File: config.mk
export PLATFORM = asap7
export DESIGN_NAME = softmax_argmax_cell_flat
export DESIGN_NICKNAME = d
export VERILOG_FILES = /design/src/rtl/softmax_argmax_pkg.sv /design/src/rtl/softmax_argmax_if.sv /design/src/rtl/softmax_argmax_cell_select.sv /design/src/rtl/softmax_argmax_cell.sv /design/src/flat_wrapper.sv
export SDC_FILE = /design/constraint.sdc
export NUM_CORES = 1
export LEC_CHECK = 0
export BUFFER_PORTS_ARGS = -buffer_cell BUFx2_ASAP7_75t_R
export CORE_MARGIN = 1.2
export CORE_UTILIZATION = 45
export CORNER = BC
export DETAILED_ROUTE_END_ITERATION = 7
export PLACE_DENSITY_LB_ADDON = 0.3
export SLEW_MARGIN = 40
export SYNTH_ARGS = -nofsm -noshare
export SYNTH_HDL_FRONTEND = slang
export SYNTH_SLANG_ARGS = --single-unit
File: constraint.sdc
# times in ps, capacitances in fF
create_clock -name clk -period 300 [get_ports clk]
set_input_delay 60 -clock clk [delete_from_list [all_inputs] [get_ports clk]]
set_output_delay 60 -clock clk [all_outputs]
set_load 1 [all_outputs]
File: src/rtl/softmax_argmax_pkg.sv
// softmax_argmax_pkg: shared round-state type and index-width helper for the arg-max cell
package softmax_argmax_pkg;
  typedef enum logic {ROUND_IDLE, ROUND_OPEN} round_e;
  function automatic int index_width(input int n);
    return (n > 1) ? $clog2(n) : 1;
  endfunction
endpackage

File: src/rtl/softmax_argmax_if.sv
// softmax_argmax_if: score stream in, registered {valid, arg-max index} out
interface softmax_argmax_if #(
  parameter int DATA_WIDTH = 32
);
  logic [DATA_WIDTH-1:0] input_index;
  logic [DATA_WIDTH-1:0] input_value;
  logic                  input_enable;
  logic [DATA_WIDTH:0]   output_result;
  modport master (output input_index, output input_value, output input_enable, input output_result);
  modport slave (input input_index, input input_value, input input_enable, output output_result);
endinterface

File: src/rtl/softmax_argmax_cell_select.sv
// softmax_argmax_cell_select: next running max/arg; strict compare keeps the lower index on ties
module softmax_argmax_cell_select #(
  parameter int DATA_WIDTH = 32,
  parameter int AW = 1
) (
  input  logic                  start,
  input  logic [DATA_WIDTH-1:0] value,
  input  logic [AW-1:0]         index,
  input  logic [DATA_WIDTH-1:0] max_q,
  input  logic [AW-1:0]         arg_q,
  output logic [DATA_WIDTH-1:0] max_d,
  output logic [AW-1:0]         arg_d
);
  logic take;
  always_comb begin
    take = start || (value > max_q);
    max_d = take ? value : max_q;
    arg_d = start ? '0 : take ? index : arg_q;
  end
endmodule

File: src/rtl/softmax_argmax_cell.sv
// softmax_argmax_cell: streaming arg-max over WEIGHT_AMOUNT scores with a one-cycle result pulse
module softmax_argmax_cell
  import softmax_argmax_pkg::*;
#(
  parameter int DATA_WIDTH = 32,
  parameter int WEIGHT_AMOUNT = 2
) (
  input logic             clk,
  input logic             rst,
  softmax_argmax_if.slave bus
);
  localparam int AW = index_width(WEIGHT_AMOUNT);
  localparam logic [DATA_WIDTH-1:0] LAST = DATA_WIDTH'(WEIGHT_AMOUNT - 1);
  round_e state, state_n;
  logic [DATA_WIDTH-1:0] max_q, max_d;
  logic [AW-1:0] arg_q, arg_d;
  logic [DATA_WIDTH:0] result_n;
  logic hit, first, accept, done;
  softmax_argmax_cell_select #(.DATA_WIDTH(DATA_WIDTH), .AW(AW)) u_select (
    .start (first),
    .value (bus.input_value),
    .index (AW'(bus.input_index)),
    .max_q (max_q),
    .arg_q (arg_q),
    .max_d (max_d),
    .arg_d (arg_d)
  );
  // a round only completes if it was opened by index 0 since the last reset/completion
  always_comb begin
    hit = bus.input_enable && (bus.input_index <= LAST);
    first = hit && (bus.input_index == '0);
    accept = first || (hit && state == ROUND_OPEN);
    done = accept && (bus.input_index == LAST);
    state_n = done ? ROUND_IDLE : first ? ROUND_OPEN : state;
    result_n = done ? {1'b1, DATA_WIDTH'(arg_d)} : '0;
  end
  always_ff @(posedge clk or posedge rst) begin
    if (rst) state <= ROUND_IDLE;
    else state <= state_n;
  end
  always_ff @(posedge clk or posedge rst) begin
    if (rst) begin
      max_q <= '0;
      arg_q <= '0;
      bus.output_result <= '0;
    end else begin
      if (accept) begin
        max_q <= max_d;
        arg_q <= arg_d;
      end
      bus.output_result <= result_n;
    end
  end
endmodule

File: src/flat_wrapper.sv
// flat-port wrapper written by rule: the top's interface ports become plain ports
module softmax_argmax_cell_flat import softmax_argmax_pkg::*;
#(
  parameter int DATA_WIDTH = 32,
  parameter int WEIGHT_AMOUNT = 2
)
  (clk, rst, bus_input_index, bus_input_value, bus_input_enable, bus_output_result);
  softmax_argmax_if #(.DATA_WIDTH(DATA_WIDTH)) bus_i ();
  input logic clk;
  input logic rst;
  input wire logic [$bits(bus_i.input_index)-1:0] bus_input_index;
  input wire logic [$bits(bus_i.input_value)-1:0] bus_input_value;
  input wire logic [$bits(bus_i.input_enable)-1:0] bus_input_enable;
  output wire logic [$bits(bus_i.output_result)-1:0] bus_output_result;
  assign bus_i.input_index = bus_input_index;
  assign bus_i.input_value = bus_input_value;
  assign bus_i.input_enable = bus_input_enable;
  assign bus_output_result = bus_i.output_result;
  softmax_argmax_cell #(.DATA_WIDTH(DATA_WIDTH), .WEIGHT_AMOUNT(WEIGHT_AMOUNT)) u_core (.clk(clk), .rst(rst), .bus(bus_i));
endmodule
# [After elaboration in Yosys (flattened, before gate mapping)]
# Index checks and enable logic that the tools add are counted.
[op_classes] n_lt_le_gt_ge=2 eq_ne=1 muxes=5 reduce_logical=9
[ops] cell="33-bit 2-to-1 mux" n=1
[ops] cell="32-bit by 1-bit equality test with 1-bit output (second input constant)" n=1
[ops] cell="32-bit greater-than comparator" n=1
[ops] cell="32-bit by 1-bit less-or-equal comparator with 1-bit output (second input constant)" n=1
[ops] cell="32-bit zero test" n=1
[ops] cell="1-bit logical AND" n=4
[ops] cell="1-bit 2-to-1 mux" n=4
[ops] cell="1-bit logical OR" n=2
[ops] cell="2-bit AND reduction" n=1
[ops] cell="2-bit nonzero test" n=1
[word_totals] regBits=67 input_bits=67 out_inout_bits=33

# [Logic depth before layout (Yosys ltp)]
# Gate-level depths: netlist of run 1.
[depth] word_depth=7 mapped_depth=10 mapped_depth_nobuf=8

# [Hierarchy]
# Synthesis of run 1 repeated with hierarchy kept, for this count alone.
[unflattened] cells_unflattened=412 area_unflattened_um2=50.024
[by_module_without_submodules] module="softmax_argmax_cell" instances=1 cells_each=204 area_each_um2=27.192
[by_module_without_submodules] module="softmax_argmax_cell_select" instances=1 cells_each=208 area_each_um2=22.832

# [Worst setup path after synthesis of run 1]
# Ideal clock, no wire load.
[synth_path] kind="in2reg" from="input bus_input_index[20]" to="register u_core.max_q[19]" setup_ps=14.7 arrival_ps=291.3 required_ps=285.3 setup_slack_ps=-6.0 cell_stages=10 path_buffers=2 cell_sequence="OR4x1 -> OR5x1 -> OR5x1 -> OR3x2 -> OR3x1 -> OA211x2 -> BUFx6f -> BUFx12f -> NAND2x1 -> OA21x2"
[synth_between] elab_chain_cells=5 elab_cells_between_ends=8 cone_classes="order compare: 1; reduce/logical: 7"
[synth_lines] element="start: declaration" line_no="flat_wrapper.sv:11" rtl="input wire logic [$bits(bus_i.input_index)-1:0] bus_input_index;"
[synth_lines] element="32-bit by 1-bit less-or-equal comparator with 1-bit output" line_no="softmax_argmax_cell.sv:30" rtl="hit = bus.input_enable && (bus.input_index <= LAST);"
[synth_lines] element="1-bit logical AND" line_no="softmax_argmax_cell.sv:30"
[synth_lines] element="1-bit logical AND, on equally long branches" line_no="softmax_argmax_cell.sv:31, softmax_argmax_cell.sv:32"
[synth_lines] element="1-bit logical OR, on equally long branches" line_no="softmax_argmax_cell_select.sv:16, softmax_argmax_cell.sv:32"
[synth_lines] element="2-bit AND reduction (no source line) (*)"
[synth_lines] element="end signal: assignment" line_no="softmax_argmax_cell.sv:48" rtl="max_q <= max_d;"
[synth_lines] element="end: declaration" line_no="softmax_argmax_cell.sv:15" rtl="logic [DATA_WIDTH-1:0] max_q, max_d;"
# Every way passes the cells marked *; elsewhere a longest branch is shown, timed or not.
# A chain may end at the register's enable or synchronous reset.

# [Final worst setup path of run 1]
[layout_path] from="register u_core.max_q[28]" to="register u_core.max_q[17]"
[layout_between] elab_chain_cells=3
[layout_lines] element="32-bit greater-than comparator" line_no="softmax_argmax_cell_select.sv:16" rtl="take = start || (value > max_q);"
[layout_lines] element="1-bit logical OR" line_no="softmax_argmax_cell_select.sv:16"
[layout_lines] element="2-bit AND reduction (no source line)"
# No other way between the ends.

==> results of run 1 <==
==> cells by family after synthesis <==
kind of cell,after synthesis,share of synthesized area (%)
AND/OR/NAND/NOR,92,23.3
AO/OA/AOI/OAI,67,20.5
buffers and inverters,45,9.48
flip-flops,36,36.2
XOR/XNOR,21,8.94
adder cells (fa/ha/maj),4,1.39
other,2,0.232
==> how the worst max path moves through the flow <==
stage                  endpoint  cells past startpoint  slack [ps]                start
2_1_floorplan  u_core.max_q[19]                     10         0.1  bus_input_index[20]
3_3_place_gp    u_core.max_q[5]                     10          -9  bus_input_index[20]
3_5_place_dp    u_core.max_q[4]                     10         -11  bus_input_index[20]
4_1_cts         u_core.max_q[4]                      9          12     u_core.max_q[28]
5_1_grt        u_core.max_q[17]                      9           4     u_core.max_q[28]
6_report       u_core.max_q[17]                      9          11     u_core.max_q[28]
==> cells in the final DEF, fill, tap and decap left out, drive strengths merged, types with 8 or more instances in the layout <==
master,netlist,layout
TIEHI,1,36
OR4,11,11
TIELO,1,31
DFFASRHQN,36,36
INV,7,8
XNOR2,8,8
OA21,35,35
XOR2,13,13
BUF,38,94
NAND2,38,38
==> layout make-up <==
| type | instances | share of cell area (%) |
|---|---|---|
| clock buffers | 7 | 1.65 |
| well taps | 66 | 4.11 |
| tie cells | 67 | 6.26 |
| multi-input cells | 184 | 43.5 |
| repair buffers | 87 | 14.4 |
| clock inverters | 1 | 0.218 |
| inverters | 7 | 0.654 |
| flip-flops and latches | 36 | 29.2 |
==> state kept, by name (all words and copies together), names as in the netlist <==
register / count
u_core.arg_q: 1
u_core.bus.output_result: 2
u_core.max_q: 32
u_core.state: 1
==> per-layer routing <==
metal	track usage [%]	vias up	part of all wire [%]
M1	-	1088	-
M2	15.4	1474	40
M3	11.7	141	43
M4	2.96	42	11
M5	2.23	0	5.0
M6	0	0	0
M7	0	-	0
==> critical path, cell delays in order (launching register included) <==
cell and delay [ps]:
DFFASRHQNx1 54, XNOR2x2 30, OR4x1 30, OR3x1 24, OR5x1 35, AO31x2 18
OA211x2 28, BUFx6f 21, NAND2x1 13, OA21x2 17
==> power breakdown <==
| part | internal (uW) | switching, uW | leakage, uW |
|---|---|---|---|
| sequential | 150 | 0.000000133 | 0.00463 |
| combinational | 29.6 | 30.3 | 0.0243 |
| clock | 62.9 | 66.1 | 0.000680 |
| total | 243 | 96.3 | 0.0296 |
==> metrics by stage <==
step	setup WS [ps]	utilization, %
2_1_floorplan	0.114	-
3_3_place_gp	-9.37	56.8
3_5_place_dp	-11.0	56.8
4_1_cts	12.0	57.9
5_1_grt	4.13	57.9
6_report	10.5	57.9
==> results.md, run 1 <==
- Final nets: around 460
- Post-CTS setup buffers: 0
- Top post-synthesis cells by count: 38 x NAND2x1, 36 x DFFASRHQNx1, 35 x OA21x2, 32 x BUFx2, 13 x XOR2x2
- Synth top area cells: DFFASRHQNx1 36%, OA21x2 9.5%, NAND2x1 8.8%, BUFx2 6.2%, XOR2x2 5.5%
- WL final: 715 um
- WS Path Type: reg -> reg
- Worst hold margin: around 34 ps
- Multi-input logic area: slightly above 20 sq um
- Die width: between 10 and 15 um
- Post-synthesis cell count: between 200 and 300
- Clock Tree Buf Depth: 2
- Yosys warns: 1
- Hold_sp: bus_input_value[4]
- Setup_tns: 0 ps
- Die Area: between 100 and 150 sq um
- Die Y-Extent: about 12 um
- Total power: 339 uW
- Critical path launch point type: flip-flop
- Number of global-route vias before repair: about 2600
- Root Buffer: BUFx2
- WL M3: between 300 and 400 um
- R2R Setup Slk: roughly 11 ps
- Synthesized area: around 38 sq um
- DRT Pass-1 Iters: 2
- Critical path endpoint category: flip-flop
- Post-synth top area share: between 30% and 40%
- PwrDens: just over 7000 nW/um^2
- Cts repair resizes: 0
- Fin cells: around 460
- Avg Cell Area, Syn: 0.141 sq um
- Final setup fails: 0
- M2 Routed Length: between 200 and 300 um
- Clock Sink Count: 36
- Hold Path End: u_core.max_q[4]
- Yosys cell types: 34
- Post-synth top area cell: DFFASRHQNx1
- Grt total ovfl: 0
- Area of the core: 80.8 sq um
- CP max FO: 22
- Sequential share of the synthesized area: ~36%
- # DRC: 0
- Status: finished clean
- Register bit total from synthesis: 36
- Post-DRT Antenna Nets: 0
- Ys flop type: DFFASRHQNx1
- Register area: 13.6 sq um
- Total CTS buffers: 5
- TritonCTS clock tree: built
- M4 wire length: approximately 80 um
- First-pass GRT wire length: approximately 1200 um
- Fin area: 46.8 sq um
- R2R Path Start: u_core.max_q[28]
- Worst Path Arrival: 319 ps
- Peak supply drop: approximately 0.0027 V
- FFs w/ async S/R, synth: 100%
- Boundary Pins: 100
- Max cap viols: 0
- # diodes: 0
- Synthesis-to-layout area growth: 24.2%
- Rows: 33
- Reg2reg end: u_core.max_q[17]
- CTS HTree Levels: 2
- DR vias: 2745
- Placed inst area: approximately 46 sq um
- Gr usage total: under 10%
- Cells after DPL: roughly 450
- Worst skew pair latency: ~40 ps
- Clock skew: about 5.1 ps
- Port Buf Inserts: a little under 70
- Vias per cell: ~6.0
- Final clock period utilization by the worst path: 96.5%
- Max-slew headroom: between 60% and 70%
- Unrepaired setup endpoints after global routing: no
- Clock slew at reported path FFs: between 20 and 30 ps
- Dpl hpwl: 585 um
- Routed wire per std cell: 1.57 um
- Critical Path RT: 329 ps
- 1st-iter DRT viols: 54
- Worst-margin pin slew: just over 100 ps
- Highest clock rate: roughly 3500 MHz
- Final Critical Period: ~290 ps
- Fillers: 504
- Count leader, synth: NAND2x1
- Final RePlAce weighted congestion: roughly 0.54
- Static leakage: about 0.030 uW
- Final slew viol count: 0
- Hold Path Stages: 2
- Final hold vios: 0
- Initial Utilization: ~47%
- Largest net degree at the start of global routing: 24
- Post-CTS Hold Fix Bufs: 0
- Path depth of the worst reg2reg path: 9
- Worst hold path type: in -> reg
- Share of layout cells above drive strength 1: 45.8%
(Power assumes the default switching activity.)
==> run 2: changes to the inputs <==
--- a/config.mk
+++ b/config.mk
@@ -7,8 +7,9 @@
 export LEC_CHECK = 0
 export BUFFER_PORTS_ARGS = -buffer_cell BUFx2_ASAP7_75t_R
 export CORE_MARGIN = 1.2
-export CORE_UTILIZATION = 45
+export CORE_UTILIZATION = 40
 export CORNER = BC
+export CTS_BUF_LIST = BUFx4_ASAP7_75t_R BUFx8_ASAP7_75t_R
 export DETAILED_ROUTE_END_ITERATION = 7
 export PLACE_DENSITY_LB_ADDON = 0.3
 export SLEW_MARGIN = 40
==> constraint.sdc (replaced) <==
# times in ps, capacitances in fF
create_clock -name clk -period 359 [get_ports clk]
set_input_delay 71.8 -clock clk [delete_from_list [all_inputs] [get_ports clk]]
set_output_delay 71.8 -clock clk [all_outputs]
set_load 1 [all_outputs]
==> run 2 against run 1 <==
Compared with the run above: die area up 9.8%; clock power is 31% lower; via count fell by 2.3%; largest cell class unchanged; combinational power shrank 21%; total power shrank 22%; worst setup slack improved by 44 ps; critical path depth up 1; final cell count is 3.1% lower; first-iteration DRC count is 11% higher; global-route usage is 0.56 points lower.
==> results.md, run 2 (synthesized netlist as in run 1, its figures left out) <==
- Status: finished clean
- Vias per cell: 6.08
- Boundary Pins: 100
- R2R Path Start: u_core.max_q[26]
- # diodes: 0
- Largest regs: u_core.max_q: 32 flops, u_core.bus.output_result: 2 flops
- Clock slew at reported path FFs: ~16 ps
- Max cap viols: 0
- Commonest non-fill, non-tap cells in the layout: 68 x BUFx2, 38 x NAND2x1, 36 x DFFASRHQNx1, 36 x TIEHIx1, 35 x OA21x2
- Critical Path End: u_core.max_q[7]
- Worst Path Arrival: 333 ps
- Final Critical Period: a little over 300 ps
- Die width: about 12 um
- Final hold vios: 0
- Root Buffer: BUFx4
- Dpl hpwl: 577 um
- Largest net degree at the start of global routing: 38
- Max-slew headroom: 63.6%
- Worst hold path type: reg -> reg
- Global route hottest layer: M2
- Critical Path Start: bus_input_index[20]
- Static leakage: roughly 0.028 uW
- GRT M4 Usage: roughly 2.7%
- Area of the core: around 90 sq um
- Clock skew: about 2.8 ps
- Core Util, Final: around half
- Biggest register: u_core.max_q
- Synthesis-to-layout area growth: 20.0%
- 1st-iter DRT viols: 60
- Die Area: between 100 and 150 sq um
- Port Buf Inserts: 68
- Cell Int Power: 190 uW
- # DRC: 0
- Max FFs per register: 32
- Highest clock rate: ~3300 MHz
- Fillers: around 540
- Gate power share: between 10% and 20%
- PwrDens: 5820 nW/um^2
- GR Util M3: between 10% and 20%
- DRT Pass-1 Iters: 3
- Path depth of the worst reg2reg path: 9
- Unrepaired setup endpoints after global routing: no
- Setup_tns: 0 ps
- CTS HTree Levels: 2
- Total power: ~260 uW
- Reg2reg end: u_core.max_q[7]
- Place WS: between 20 and 25 ps
- Post-CTS setup buffers: 0
- CP max FO: 37
- First-pass GRT wire length: 1180 um
- Critical Path RT: a little under 400 ps
- Final clock period utilization by the worst path: 84.9%
- Share of layout cells above drive strength 1: between 40% and 50%
- Sw Pwr: between 70 and 80 uW
- Fin cells: between 400 and 500
- Clock Sink Count: 36
- Final worst slack: about 54 ps
- Critical path endpoint category: flip-flop
- Worst-margin pin slew: roughly 120 ps
- Final slew viol count: 0
- Switching share of power: 27.9%
- Cells after DPL: 434
- Worst skew pair latency: approximately 41 ps
- TritonCTS clock tree: built
- Initial Utilization: between 40% and 50%
- DR vias: 2682
- Post-CTS Hold Fix Bufs: 0
- Critical path launch point type: input pin
- Die Y-Extent: about 12 um
- Total CTS buffers: 5
- Clock Tree Buf Depth: 2
- M2 Use GR: 14.1%
- Post-DRT Antenna Nets: 0
- WL final: 725 um
- Routed wire per std cell: ~1.6 um
- Gr usage total: between 5 and 6%
- Peak supply drop: approximately 0.0014 V
- Rows: 35
- Seq pwr share: between 40% and 50%
- Number of global-route vias before repair: roughly 2600
- Final RePlAce weighted congestion: ~0.53
- Cts repair resizes: 0
- R2R Setup Slk: 56 ps
- Clock power share: around a third
- Final setup fails: 0
- Final nets: 438
- WS Path Type: in -> reg
- Commonest non-fill, non-tap cell in the layout: BUFx2
- Grt total ovfl: 0
==> run 2: stage by stage <==
stage | hold slack, ps | area [sq um]
2_1_floorplan | 38.0 | 40.5
3_3_place_gp | 39.1 | 44.5
3_5_place_dp | 39.8 | 44.6
4_1_cts | 40.0 | 45.2
5_1_grt | 41.6 | 45.2
6_report | 39.9 | 45.2
==> run 2: worst min-delay path by stage <==
stage,from,cells past startpoint,to
after detailed placement,u_core.arg_q,1,u_core.arg_q
after global routing,u_core.arg_q,1,u_core.arg_q
after floorplan,u_core.arg_q,1,u_core.arg_q
after CTS,u_core.arg_q,1,u_core.arg_q
final,u_core.arg_q,1,u_core.arg_q
after global placement,u_core.arg_q,1,u_core.arg_q
==> run 2: critical path: stages <==
cell	delay (ps)
BUFx2	11
OR4x1	25
OR5x1	32
OR5x1	36
OR3x2	31
OR3x1	24
OA211x2	30
BUFx6f	24
NAND2x1	16
OA21x2	17
==> run 2: power by group through the flow <==
stage,registers [uW],logic [uW],clock network [uW]
after detailed placement,130,46.7,0
after CTS,126,46.9,91.8
after global routing,126,50.1,95.2
after global placement,130,46.3,0
final,126,47.3,89.5
after floorplan,130,30.2,0
==> run 2: area by class of cell <==
class	count	area, sq um	area share, %
Timing Repair Buffer	70	5.25	11.6
Clock buffer	6	0.612	1.35
Tap cell	70	2.04	4.51
Inverter	7	0.321	0.709
Multi-Input combinational cell	184	20.4	45.0
Clock inverter	1	0.0583	0.129
Tie cell	67	2.93	6.48
Sequential cell	36	13.6	30.2
==> run 2: metal layers <==
metal | vias to the layer above | wire [um]
M1 | 1053 | -
M2 | 1442 | 303
M3 | 144 | 304
M4 | 43 | 74
M5 | 0 | 43
M6 | 0 | 0
M7 | - | 0
==> run 3: changes to the inputs <==
==> constraint.sdc (replaced) <==
# times in ps, capacitances in fF
create_clock -name clk -period 265 [get_ports clk]
set_input_delay 53 -clock clk [delete_from_list [all_inputs] [get_ports clk]]
set_output_delay 53 -clock clk [all_outputs]
set_load 1 [all_outputs]
==> run 3 against run 2 <==
Compared with the run above: the flow now finishes with violations (negative setup slack); register-to-register slack lost 68 ps; first-iteration DRC count shrank 25%; sequential power grew 36%; utilization grew 8.3 points; final cell count grew 16%; flip-flop and latch count is the same; sequential share of layout area shrank 4.3 points; clock power grew 43%; via count grew 13%; worst setup slack lost 67 ps; cell area grew 17%; critical endpoint is now u_core.max_q[15]; highest routed layer unchanged.
==> results.md, run 3 (synthesized netlist as in run 1, its figures left out) <==
- Routed wire per std cell: around 1.6 um
- Clock Sink Count: 36
- Final slew viol count: 0
- Final Critical Period: ~280 ps
- DRT Pass-1 Iters: 4
- Synthesis-to-layout area growth: 40.2%
- Max cap viols: 0
- Final setup fails: 31
- Share of layout cells above drive strength 1: 57.0%
- R2R Setup Slk: -13 ps
- Final nets: between 500 and 600
- Highest clock rate: about 3600 MHz
- Vias per cell: between 5 and 6
- Commonest non-fill, non-tap cell in the layout: BUFx2
- Static leakage: 0.0371 uW
- Initial Utilization: between 40% and 50%
- PwrDens: 7080 nW/um^2
- Post-DRT Antenna Nets: 0
- Critical Path RT: 294 ps
- Final worst slack: -12.5 ps
- CP max FO: 7
- Critical Path End: u_core.max_q[15]
- Highest Signal Layer: M5
- CTS HTree Levels: 2
- WL M3: ~380 um
- Die width: 12.1 um
- WS Path Type: reg -> reg
- Setup_tns: -267 ps
- Worst skew pair latency: around 42 ps
- Clock Tree Buf Depth: 2
- Violated checks: negative setup slack
- Final RePlAce weighted congestion: around 0.55
- Root Buffer: BUFx4
- M2 Routed Length: 327 um
- Reg2reg end: u_core.max_q[15]
- Total CTS buffers: 5
- Biggest register: u_core.max_q
- DR vias: around 3000
- Unrepaired setup endpoints after global routing: yes
- Path depth of the worst reg2reg path: 9
- Peak supply drop: ~0.0027 V
- Fillers: between 400 and 500
- Largest net degree at the start of global routing: 37
- Grt total ovfl: 0
- M4 wire length: approximately 67 um
- Port Buf Inserts: ~70
- Final clock period utilization by the worst path: 105%
- Worst hold margin: roughly 27 ps
- TritonCTS clock tree: built
- Die Area: roughly 150 sq um
- # DRC: 0
- Clock slew at reported path FFs: approximately 17 ps
- Fin cells: 512
- Rows: 35
- Number of global-route vias before repair: around 3000
- Max-slew headroom: 72.9%
- Clock skew: 2.33 ps
- 1st-iter DRT viols: 45
- Worst Path Arrival: around 310 ps
- # diodes: 0
- Cells after DPL: roughly 500
- R2R Path Start: u_core.max_q[28]
- WL final: ~820 um
- Status: finished, violations left
- Critical path launch point type: flip-flop
- First-pass GRT wire length: 1370 um
- Worst-margin pin slew: 86.6 ps
- Worst hold path type: in -> reg
- Dpl hpwl: 659 um
- Die Y-Extent: roughly 12 um
- Boundary Pins: 100
- Commonest non-fill, non-tap cells in the layout: 70 x BUFx2, 63 x BUFx3, 36 x DFFASRHQNx1, 36 x TIEHIx1, 35 x OA21x2
- Max FFs per register: 32
- Final hold vios: 0
- Largest regs: u_core.max_q: 32 flops, u_core.bus.output_result: 2 flops
- Area of the core: a little over 90 sq um
- Gr usage total: under 10%
- Critical path endpoint category: flip-flop
- Critical Path Start: u_core.max_q[28]
-- run 3: cell count changes in the layout (fill, tap and decap cells not counted) --
cell,before,now
BUFx2,68,70
BUFx3,0,63
BUFx4f,0,2
BUFx6f,2,4
INVx1,6,7
INVx2,2,1
INVx3,0,1
NAND2x1,38,17
NAND2x2,0,21
OA211x2,7,8
-- run 3: report_power, final --
part           switching (uW)  internal, uW  leakage (uW)  total (uW)
logic                    35.7          38.5        0.0319        74.3
clock network            71.1          57.3      0.000538         128
registers         0.000000138           171       0.00463         171
total                     107           267        0.0371         374
-- run 3: repair_timing --
action | 4_1_cts | 5_1_grt
pin swaps | 17 | 6
hold buffers | 0 | 0
hold endpoints to repair | 0 | 0
endpoints found under the setup margin | 33 | 33
gates cloned | 4 | 0
gates resized for setup | 3 | 1
setup buffers | 3 | 1
-- run 3: worst max-delay path, cell delays in order, from the launching register on --
cell and delay (ps):
DFFASRHQNx1 46, XNOR2x2 29, OR4x1 29, OR3x1 24, OR5x1 30, AO31x2 20, OA211x2 32, BUFx6f 22
NAND2x2 11, OA21x2 16
-- run 3: final cells by class --
| type | instances | area (sq um) | area share, % |
|---|---|---|---|
| clock buffer | 6 | 0.612 | 1.16 |
| clock inverter | 2 | 0.131 | 0.248 |
| inverter | 7 | 0.306 | 0.580 |
| multi-input combinational | 185 | 21.7 | 41.1 |
| sequential | 36 | 13.6 | 25.8 |
| tap | 70 | 2.04 | 3.87 |
| tie | 67 | 2.93 | 5.55 |
| timing repair buffer | 139 | 11.4 | 21.6 |
-- run 3: per-layer routing --
metal	GRT usage [%]	vias to the layer above
M3	13.7	148
M5	2.25	0
M4	2.47	44
M7	0	-
M6	0	0
M2	15.5	1634
M1	-	1197
-- run 3: worst min path at each step --
stage,start,end,slack [ps],depth (start not counted)
finish,bus_input_value[8],u_core.max_q[8],27,2
global route,bus_input_value[8],u_core.max_q[8],26,2
CTS,bus_input_value[8],u_core.max_q[8],27,2
detailed placement,u_core.arg_q,u_core.arg_q,39,1
global placement,u_core.arg_q,u_core.arg_q,39,1
floorplan,u_core.arg_q,u_core.arg_q,38,1
-- run 3: stage by stage --
step	area, sq um	total power (uW)	worst slack (ps)	utilization [%]
2_1_floorplan	41.7	217	-25.2	-
4_1_cts	52.7	375	-10.8	58.0
3_3_place_gp	51.2	249	-35.7	56.4
5_1_grt	52.8	385	-17.2	58.1
3_5_place_dp	51.2	250	-36.5	56.4
6_report	52.8	374	-12.5	58.1
